**config.mk**
```make
export PLATFORM = asap7
export DESIGN_NAME = id_ex_stage
export DESIGN_NICKNAME = d
export VERILOG_FILES = /design/src/rtl/id_ex_stage_pkg.sv /design/src/rtl/id_ex_stage_fwd_mux.sv /design/src/rtl/id_ex_stage.sv
export SDC_FILE = /design/constraint.sdc
export NUM_CORES = 1
export LEC_CHECK = 0
export ABC_CLOCK_PERIOD_IN_PS = 470
export BUFFER_PORTS_ARGS = -buffer_cell BUFx2_ASAP7_75t_R
export CORE_ASPECT_RATIO = 2
export CORE_MARGIN = 1
export CORE_UTILIZATION = 35
export CORNER = BC
export DETAILED_ROUTE_END_ITERATION = 8
export GPL_TIMING_DRIVEN = 0
export SKIP_LAST_GASP = 1
export SLEW_MARGIN = 20
export SYNTH_ARGS = -nofsm -noshare
export SYNTH_HDL_FRONTEND = slang
export SYNTH_HIERARCHICAL = 1
export SYNTH_MINIMUM_KEEP_SIZE = 0
export SYNTH_SLANG_ARGS = --single-unit
```
**constraint.sdc**
```tcl
# times in ps, capacitances in fF
create_clock -name clk -period 470 [get_ports clk]
set_input_delay 0 -clock clk [delete_from_list [all_inputs] [get_ports clk]]
set_output_delay 0 -clock clk [all_outputs]
set_load 3 [all_outputs]
```
**src/rtl/id_ex_stage_pkg.sv**
```systemverilog
`default_nettype none
// +------------------------------------------------------------------+
// | id_ex_stage_pkg: shared widths, ALU opcodes, forward selects      |
// | Revision: 1.0                                                      |
// +------------------------------------------------------------------+
package id_ex_stage_pkg;

  localparam int DEF_DATA_W = 8;
  localparam int DEF_RA_W   = 3;
  localparam int DEF_OP_W   = 2;

  localparam logic [1:0] ALU_ADD = 2'b00;
  localparam logic [1:0] ALU_SUB = 2'b01;
  localparam logic [1:0] ALU_AND = 2'b10;
  localparam logic [1:0] ALU_OR  = 2'b11;

  typedef enum logic [1:0] {
    FWD_REG   = 2'd0,
    FWD_EXMEM = 2'd1,
    FWD_MEMWB = 2'd2
  } fwd_sel_t;

endpackage
`default_nettype wire

```
**src/rtl/id_ex_stage_fwd_mux.sv**
```systemverilog
`default_nettype none
// +------------------------------------------------------------------+
// | id_ex_stage_fwd_mux: per-operand EX/MEM > MEM/WB > regfile select |
// | Revision: 1.0                                                      |
// +------------------------------------------------------------------+
module id_ex_stage_fwd_mux
  import id_ex_stage_pkg::*;
#(
  parameter int DATA_W = DEF_DATA_W,
  parameter int RA_W   = DEF_RA_W
) (
  input  logic [RA_W-1:0]   i_rs,
  input  logic [DATA_W-1:0] i_reg_data,
  input  logic              i_exmem_valid,
  input  logic              i_exmem_reg_write,
  input  logic [RA_W-1:0]   i_exmem_rd,
  input  logic [DATA_W-1:0] i_exmem_result,
  input  logic              i_memwb_valid,
  input  logic              i_memwb_reg_write,
  input  logic [RA_W-1:0]   i_memwb_rd,
  input  logic [DATA_W-1:0] i_memwb_data,
  output logic [DATA_W-1:0] o_data,
  output fwd_sel_t          o_sel
);

  logic w_exmem_hit;
  logic w_memwb_hit;

  assign w_exmem_hit = i_exmem_valid && i_exmem_reg_write &&
                       (i_exmem_rd != '0) && (i_exmem_rd == i_rs);
  assign w_memwb_hit = i_memwb_valid && i_memwb_reg_write &&
                       (i_memwb_rd != '0) && (i_memwb_rd == i_rs);

  // r0 is hardwired to zero no matter what the register file returned
  always_comb begin
    o_sel  = FWD_REG;
    o_data = i_reg_data;
    if (i_rs == '0) begin
      o_data = '0;
    end else if (w_exmem_hit) begin
      o_sel  = FWD_EXMEM;
      o_data = i_exmem_result;
    end else if (w_memwb_hit) begin
      o_sel  = FWD_MEMWB;
      o_data = i_memwb_data;
    end
  end

endmodule
`default_nettype wire

```
**src/rtl/id_ex_stage.sv**
```systemverilog
`default_nettype none
// +------------------------------------------------------------------+
// | id_ex_stage: ID/EX register with forwarding and load-use bubbles  |
// | Revision: 1.0                                                      |
// +------------------------------------------------------------------+
module id_ex_stage
  import id_ex_stage_pkg::*;
#(
  parameter int DATA_W = DEF_DATA_W,
  parameter int RA_W   = DEF_RA_W,
  parameter int OP_W   = DEF_OP_W
) (
  input  logic              clk,
  input  logic              reset,
  input  logic              stall,
  input  logic              flush,
  input  logic              id_valid,
  input  logic [RA_W-1:0]   id_rs1,
  input  logic [RA_W-1:0]   id_rs2,
  input  logic [RA_W-1:0]   id_rd,
  input  logic [DATA_W-1:0] id_rs1_data,
  input  logic [DATA_W-1:0] id_rs2_data,
  input  logic [DATA_W-1:0] id_imm,
  input  logic              id_use_imm,
  input  logic [OP_W-1:0]   id_alu_op,
  input  logic              id_reg_write,
  input  logic              id_mem_read,
  input  logic              id_mem_write,
  input  logic              exmem_valid,
  input  logic              exmem_reg_write,
  input  logic [RA_W-1:0]   exmem_rd,
  input  logic [DATA_W-1:0] exmem_result,
  input  logic              memwb_valid,
  input  logic              memwb_reg_write,
  input  logic [RA_W-1:0]   memwb_rd,
  input  logic [DATA_W-1:0] memwb_data,
  output logic              ex_valid,
  output logic [DATA_W-1:0] ex_a,
  output logic [DATA_W-1:0] ex_b,
  output logic [OP_W-1:0]   ex_alu_op,
  output logic [RA_W-1:0]   ex_rd,
  output logic              ex_reg_write,
  output logic              ex_mem_read,
  output logic              ex_mem_write,
  output logic [DATA_W-1:0] ex_store_data,
  output logic              load_use_hazard,
  output logic [7:0]        bubble_count
);

  logic              r_valid;
  logic [RA_W-1:0]   r_rs1;
  logic [RA_W-1:0]   r_rs2;
  logic [RA_W-1:0]   r_rd;
  logic [DATA_W-1:0] r_rs1_data;
  logic [DATA_W-1:0] r_rs2_data;
  logic [DATA_W-1:0] r_imm;
  logic              r_use_imm;
  logic [OP_W-1:0]   r_alu_op;
  logic              r_reg_write;
  logic              r_mem_read;
  logic              r_mem_write;
  logic [7:0]        r_bubble_count;

  logic [DATA_W-1:0] w_fwd_rs1;
  logic [DATA_W-1:0] w_fwd_rs2;
  fwd_sel_t          w_sel_rs1;
  fwd_sel_t          w_sel_rs2;
  logic              w_hazard;

  id_ex_stage_fwd_mux #(.DATA_W(DATA_W), .RA_W(RA_W)) u_fwd_rs1 (
    .i_rs              (r_rs1),
    .i_reg_data        (r_rs1_data),
    .i_exmem_valid     (exmem_valid),
    .i_exmem_reg_write (exmem_reg_write),
    .i_exmem_rd        (exmem_rd),
    .i_exmem_result    (exmem_result),
    .i_memwb_valid     (memwb_valid),
    .i_memwb_reg_write (memwb_reg_write),
    .i_memwb_rd        (memwb_rd),
    .i_memwb_data      (memwb_data),
    .o_data            (w_fwd_rs1),
    .o_sel             (w_sel_rs1)
  );

  id_ex_stage_fwd_mux #(.DATA_W(DATA_W), .RA_W(RA_W)) u_fwd_rs2 (
    .i_rs              (r_rs2),
    .i_reg_data        (r_rs2_data),
    .i_exmem_valid     (exmem_valid),
    .i_exmem_reg_write (exmem_reg_write),
    .i_exmem_rd        (exmem_rd),
    .i_exmem_result    (exmem_result),
    .i_memwb_valid     (memwb_valid),
    .i_memwb_reg_write (memwb_reg_write),
    .i_memwb_rd        (memwb_rd),
    .i_memwb_data      (memwb_data),
    .o_data            (w_fwd_rs2),
    .o_sel             (w_sel_rs2)
  );

  // rs2 only matters when it feeds the ALU or supplies store data
  assign w_hazard = r_valid && r_mem_read && id_valid && (r_rd != '0) &&
                    ((r_rd == id_rs1) ||
                     ((r_rd == id_rs2) && (!id_use_imm || id_mem_write)));

  always_ff @(posedge clk) begin
    if (reset) begin
      r_valid        <= 1'b0;
      r_rs1          <= '0;
      r_rs2          <= '0;
      r_rd           <= '0;
      r_rs1_data     <= '0;
      r_rs2_data     <= '0;
      r_imm          <= '0;
      r_use_imm      <= 1'b0;
      r_alu_op       <= ALU_ADD;
      r_reg_write    <= 1'b0;
      r_mem_read     <= 1'b0;
      r_mem_write    <= 1'b0;
      r_bubble_count <= '0;
    end else if (flush) begin
      r_valid     <= 1'b0;
      r_reg_write <= 1'b0;
      r_mem_read  <= 1'b0;
      r_mem_write <= 1'b0;
    end else if (stall) begin
      // Latch forwarded values so a producer retiring during the hold is kept
      if (w_sel_rs1 != FWD_REG) r_rs1_data <= w_fwd_rs1;
      if (w_sel_rs2 != FWD_REG) r_rs2_data <= w_fwd_rs2;
    end else if (w_hazard) begin
      r_valid     <= 1'b0;
      r_reg_write <= 1'b0;
      r_mem_read  <= 1'b0;
      r_mem_write <= 1'b0;
      if (r_bubble_count != 8'hFF) r_bubble_count <= r_bubble_count + 8'd1;
    end else begin
      r_valid     <= id_valid;
      r_rs1       <= id_rs1;
      r_rs2       <= id_rs2;
      r_rd        <= id_rd;
      r_rs1_data  <= id_rs1_data;
      r_rs2_data  <= id_rs2_data;
      r_imm       <= id_imm;
      r_use_imm   <= id_use_imm;
      r_alu_op    <= id_alu_op;
      r_reg_write <= id_reg_write;
      r_mem_read  <= id_mem_read;
      r_mem_write <= id_mem_write;
    end
  end

  assign ex_valid        = r_valid;
  assign ex_a            = w_fwd_rs1;
  assign ex_b            = r_use_imm ? r_imm : w_fwd_rs2;
  assign ex_store_data   = w_fwd_rs2;
  assign ex_alu_op       = r_alu_op;
  assign ex_rd           = r_rd;
  assign ex_reg_write    = r_valid && r_reg_write;
  assign ex_mem_read     = r_valid && r_mem_read;
  assign ex_mem_write    = r_valid && r_mem_write;
  assign load_use_hazard = w_hazard;
  assign bubble_count    = r_bubble_count;

endmodule
`default_nettype wire

```
Word-level counts from Yosys, hierarchy flattened
Cells that the tools add are included.
{"block": "totals", "register_bits": 48, "out_inout_bits": 42, "word_cells": 80}
{"block": "classes", "n_addsub": 1, "n_eq_ne": 10, "n_mux": 23, "bitwise": 3, "reduce_logical": 30}
{"cell": "2-to-1 mux 8 bit", "n": 13}
{"cell": "== test 3 bit", "n": 6}
{"cell": "logical AND 1 bit", "n": 15}
{"cell": "2-to-1 mux 2 bit", "n": 6}
{"cell": "AND reduction 3 bit", "n": 3}
{"cell": "nonzero test 3 bit", "n": 3}
{"cell": "adder 8 x 1 -> 8 bit, second input constant", "n": 1}
{"cell": "inequality test 8 bit, second input constant", "n": 1}
{"cell": "logical NOT 3 bit", "n": 2}
{"cell": "2-to-1 mux 1 bit", "n": 4}
{"cell": "inequality test 2 x 1 -> 1 bit, second input constant", "n": 2}
{"cell": "AND reduction 4 bit", "n": 1}
{"cell": "nonzero test 2 bit", "n": 2}
{"cell": "inverter 1 bit", "n": 3}
{"cell": "logical OR 1 bit", "n": 2}
{"cell": "inequality test 2 bit, second input constant", "n": 1}
{"cell": "OR reduction 2 bit", "n": 1}
{"cell": "logical NOT 1 bit", "n": 1}

Depth between registers and ports, before layout
{"block": "depth", "depth_word": 9, "ltp_mapped": 12, "depth_no_buf": 10}

Modules after synthesis
Netlist, hierarchy kept.
{"mod": "id_ex_stage", "instances": 1, "cells_per_inst": 291, "area_per_inst_um2": 36.392, "seq_area_each_um2": 13.997}
{"mod": "id_ex_stage_fwd_mux", "instances": 2, "cells_per_inst": 52, "area_per_inst_um2": 5.424, "seq_area_each_um2": 0.000}

Worst setup path before layout
No wires, ideal clock.
{"block": "synth_path", "path_kind": "reg2reg", "from": "reg r_rs2[1]", "to": "reg r_rs2_data[5]", "t_arrival_ps": 244.0, "slack_ps": 210.8, "stages_incl_launch_ff": 13, "n_path_buf": 2, "period_less_slack_ps": 259.2, "path_cell_list": "DFFHQNx1 INVx1 XNOR2x2 OA211x2 AND3x1 AND2x2 NOR2x1 AO21x1 AO21x1 BUFx6f BUFx12f NAND2x1 OA211x2"}
{"block": "synth_via", "elab_chain_len": 8}
{"item": "from (decl)", "line": "id_ex_stage.sv:52", "text": "logic [RA_W-1:0] r_rs2;"}
{"item": "from (signal assigned)", "line": "id_ex_stage.sv:138", "text": "r_rs2 <= id_rs2;"}
{"item": "== test 3 bit", "line": "id_ex_stage_fwd_mux.sv:32", "text": "(i_memwb_rd != '0) && (i_memwb_rd == i_rs);"}
{"item": "logical AND 1 bit", "line": "id_ex_stage_fwd_mux.sv:32"}
{"item": "2-to-1 mux 2 bit", "line": "id_ex_stage_fwd_mux.sv:43", "text": "end else if (w_memwb_hit) begin"}
{"item": "2-to-1 mux 2 bit", "line": "id_ex_stage_fwd_mux.sv:40", "text": "end else if (w_exmem_hit) begin"}
{"item": "2-to-1 mux 2 bit (*)", "line": "id_ex_stage_fwd_mux.sv:38", "text": "if (i_rs == '0) begin"}
{"item": "via w_sel_rs2[1]", "line": "id_ex_stage.sv:67", "text": "fwd_sel_t w_sel_rs2;"}
{"item": "nonzero test 2 bit (*)", "line": "id_ex_stage.sv:128", "text": "if (w_sel_rs2 != FWD_REG) r_rs2_data <= w_fwd_rs2;"}
{"item": "inequality test 2 x 1 -> 1 bit (no line) (*)"}
{"item": "AND reduction 3 bit (no line) (*)"}
{"item": "to (signal assigned)", "line": "id_ex_stage.sv:128"}
{"item": "to (signal assigned)", "line": "id_ex_stage.sv:141", "text": "r_rs2_data <= id_rs2_data;"}
{"item": "to (decl)", "line": "id_ex_stage.sv:55", "text": "logic [DATA_W-1:0] r_rs2_data;"}
Mark *: on every way through the listed nets, which the timed path passes. The rest lies on a longest branch. The select of a mux whose other input is x is not followed.
A chain may end at the register's enable or synchronous reset.

Worst setup path after layout
{"block": "layout_path", "from": "reg r_rs1[1]", "to": "reg r_rs1_data[6]"}
{"block": "layout_via", "elab_chain_len": 8}
{"item": "from (decl)", "line": "id_ex_stage.sv:51", "text": "logic [RA_W-1:0] r_rs1;"}
{"item": "from (signal assigned)", "line": "id_ex_stage.sv:137", "text": "r_rs1 <= id_rs1;"}
{"item": "== test 3 bit", "line": "id_ex_stage_fwd_mux.sv:32"}
{"item": "logical AND 1 bit", "line": "id_ex_stage_fwd_mux.sv:32"}
{"item": "2-to-1 mux 2 bit", "line": "id_ex_stage_fwd_mux.sv:43"}
{"item": "2-to-1 mux 2 bit", "line": "id_ex_stage_fwd_mux.sv:40"}
{"item": "2-to-1 mux 2 bit (*)", "line": "id_ex_stage_fwd_mux.sv:38"}
{"item": "via w_sel_rs1[1]", "line": "id_ex_stage.sv:66", "text": "fwd_sel_t w_sel_rs1;"}
{"item": "nonzero test 2 bit (*)", "line": "id_ex_stage.sv:127", "text": "if (w_sel_rs1 != FWD_REG) r_rs1_data <= w_fwd_rs1;"}
{"item": "inequality test 2 x 1 -> 1 bit (no line) (*)"}
{"item": "AND reduction 3 bit (no line) (*)"}
{"item": "to (signal assigned)", "line": "id_ex_stage.sv:127"}
{"item": "to (signal assigned)", "line": "id_ex_stage.sv:140", "text": "r_rs1_data <= id_rs1_data;"}
{"item": "to (decl)", "line": "id_ex_stage.sv:54", "text": "logic [DATA_W-1:0] r_rs1_data;"}
Marked as above.

==> summary.md <==
| Metric | Value |
|---|---|
| Vias in the first global route | 4522 |
| CTS Hold Bufs | 105 |
| Drt first-iter violations | 40 |
| Yosys top cell area share | 29.6% |
| Routed length on M4 | a little over 90 µm |
| Vias | 4308 |
| Synth warn | 34 |
| Syn Inst Count | about 400 |
| Yosys top cell by area | DFFHQNx1 |
| Crit path kind | flop to flop |
| Grt M3 use | 22.3% |
| CTS root buf | BUFx4 |
| R2R Path End | r_rs1_data[6] |
| Syn_area_per_cell | 0.120 µm² |
| Synth Register Bits | 48 |
| Setup TNS | 0 ps |
| Antenna cell count | 0 |
| Max-slew headroom | 83.6% |
| CP max FO | 10 |
| Die outline height | 18.4 µm |
| Reg2reg path depth | 12 |
| WP data arrival | 320 ps |
| Top Usage Layer GRT | M3 |
| Worst-margin pin slew | roughly 52 ps |
| First-pass GRT wire length | around 2.1 mm |
| Final setup vio count | 0 |
| Wire length on M2 | 401 µm |
| Maximum VDD drop | just under 2000 µV |
| Final period util | between 60% and 70% |
| Final hold vios | 0 |
| CTS resizes | 0 |
| Post-synth ARST share | 0% |
| Core area | 132 µm² |
| Clock skew | 3.59 ps |
| F_max | 3550 MHz |
| Routability cong. | 0.589 |
| Post-DR vias/cell | 5.83 |
| Grt M2 use | 14.1% |
| Type of origin of the critical path | flop |
| Die Wd | 10.2 µm |
| Crit path required time | 508 ps |
| Clk Latency, worst-skew pair | 45 ps |
| Die ar. | 188 µm² |
| Max clock buf depth | 2 |
| Cells along the critical path | INVx1 -> XNOR2x2 -> OA211x2 -> AND3x1 -> AND2x2 -> NOR2x1 -> AO21x1 -> AO21x1 -> BUFx6f -> BUFx12f -> NAND2x1 -> OA211x2 |
| Crit path time final | roughly 280 ps |
| M3 routed WL | 777 µm |
| Gr usage total | 8.98% |
| CTS tree | done |
| # rows | 60 |
| Status | finished, final reports clean |
| HPWL Detailed | about 1.1 mm |
| Number of CTS-inserted buffers | 5 |
| H-tree Lvls | 2 |
| Syn Std Cell Area | 47.2 µm² |
| Synth Flop Type | DFFHQNx1 |
| Setup crit end kind | flop |
| Largest cells by area after synthesis | DFFHQNx1 (30%), OA211x2 (10%), OA21x2 (8.4%), AO21x1 (8.3%), AND2x2 (8.0%) |
| Non-Filler Instances | 739 |
| M4 Use GR | 2.58% |
| RSZ-0062 raised after global routing | no |
| Share of layout cells above drive strength 1 | between 60 and 70% |
| Slowest CP cell | DFFHQNx1 |
| Slowest stage delay, CP | 42 ps |
| PwrDens | 6120 nW/µm² |
| Crit path capture | r_rs1_data[6] |
| Crit path from | r_rs1[1] |
| Post-detailed-route count of antenna-violating nets | 0 |
| Initial Utilization | 35.8% |
| Commonest cells in the netlist | DFFHQNx1 (48), AO21x1 (45), AND2x2 (43), INVx1 (43), OA211x2 (42) |
| Syn nets | between 400 and 500 |
| Syn-to-layout area delta | 42.6% |
| Largest net degree at the start of global routing | 17 |
| Max_cap viols | 0 |
| Worst Hold Depth | 4 |
| Nets@finish | a little under 700 |
| Max Slew Vio Count | 0 |
| Reg2reg start | r_rs1[1] |
| IO buf count | 111 |
| WL final | 1.36 mm |
| Pleak | 43.7 nW |
| Count leader, synth | DFFHQNx1 |
| Worst hold slack | 2.11 ps |
| Setup repair bufs after CTS | 0 |
| Hold Crit Class | input pin to flop |
| Clock sinks | 48 |
| Yosys cell types | 34 |
| 1st-pass router iterations | 4 |
| R2R Setup Slk | 188 ps |
| Residual DRC | 0 |
| Total gr overflow | 0 |
| Io pins | 112 |
| CTS clk-pin slew, worst paths | 24 ps |
| Cell count after placement | roughly 630 |
| Avg WL per Cell | 1.83 µm |
| Sequential element share of the synthesized area | between 20% and 30% |
flip-flops by register name, summed over array words and instances (netlist names), 2 cells and up:
name,count
r_imm,8
r_rs1_data,8
r_rs1,3
bubble_count,8
ex_rd,3
r_rs2,3
r_rs2_data,8
ex_alu_op,2
worst min-delay path by stage:
stage / startpoint / end / slack [ps]
2_1_floorplan: reset / bubble_count[6] / -5
5_1_grt: id_rs2[2] / r_rs2[2] / 1
3_5_place_dp: reset / bubble_count[6] / 16
4_1_cts: id_rs2[1] / r_rs2[1] / 2
6_report: id_rs2[2] / r_rs2[2] / 2
3_3_place_gp: reset / bubble_count[6] / 15
where the power goes:
part | internal (mW) | switching, mW | total, mW
clock network | 0.0351 | 0.0604 | 0.0955
logic | 0.0829 | 0.0626 | 0.146
registers | 0.164 | 0.00761 | 0.171
critical path, delay by kind of cell (launching register included):
family	cells	cell delay, ps
and+or+nand+nor	4	74
DFF	1	42
xor gates and xnor gates	1	24
buffers and inverters	3	51
AOI/OAI and AO/OA	4	75
through the flow:
step           area [µm²]  util, %  setup slack (ps)  total power, mW
3_5_place_dp         58.8     44.5               188            0.303
5_1_grt              67.3     51.0               180            0.424
4_1_cts              67.3     51.0               190            0.413
6_report             67.3     51.0               188            0.412
3_3_place_gp         58.8     44.5               190            0.303
2_1_floorplan        47.2        -               211            0.269
layout by cell type, fill, tap and decap left out, types with 2 or more instances in the layout:
| master | synthesis | layout |
|---|---|---|
| AND2x2 | 43 | 43 |
| DFFHQNx1 | 48 | 48 |
| INVx1 | 43 | 43 |
| BUFx6f | 5 | 5 |
| AND5x1 | 3 | 3 |
| NAND3x1 | 2 | 2 |
| BUFx4 | 0 | 5 |
| XNOR2x2 | 8 | 8 |
| NAND3x2 | 2 | 2 |
| XNOR2x1 | 2 | 2 |
| NOR2x1 | 24 | 24 |
| OAI21x1 | 5 | 5 |
| NAND2x1 | 38 | 38 |
| AND3x1 | 8 | 8 |
| AO21x1 | 45 | 45 |
| OR4x1 | 2 | 2 |
| BUFx2 | 12 | 228 |
| INVx6 | 2 | 4 |
| XOR2x1 | 3 | 3 |
| OA211x2 | 42 | 42 |
| XOR2x2 | 3 | 3 |
| OA21x2 | 39 | 39 |
| OR3x1 | 3 | 3 |
| BUFx12f | 2 | 2 |
routing by layer:
layer  up-vias  share of wire [%]
M6           0                  0
M3         223                 57
M4          73                6.7
M1        1769                  -
M7           -                  0
M5           2                6.2
M2        2241                 30
cell families after synthesis:
kind of cell	share of synthesized area, %
AO/OA/AOI/OAI	29.6
AND/OR/NAND/NOR	26.0
buffers and inverters	9.10
flip-flops	29.6
XOR/XNOR	5.59
layout make-up:
cell class | instances | area, µm²
plain buffers | 19 | 2.13
clock buffers | 6 | 0.627
clock inverters | 2 | 0.233
fillers | 796 | 64.7
inverters | 46 | 2.17
multi-input cells | 282 | 28.9
flip-flops and latches | 48 | 14.0
well taps | 120 | 3.50
repair buffers | 216 | 15.7
(Power assumes the default switching activity.)
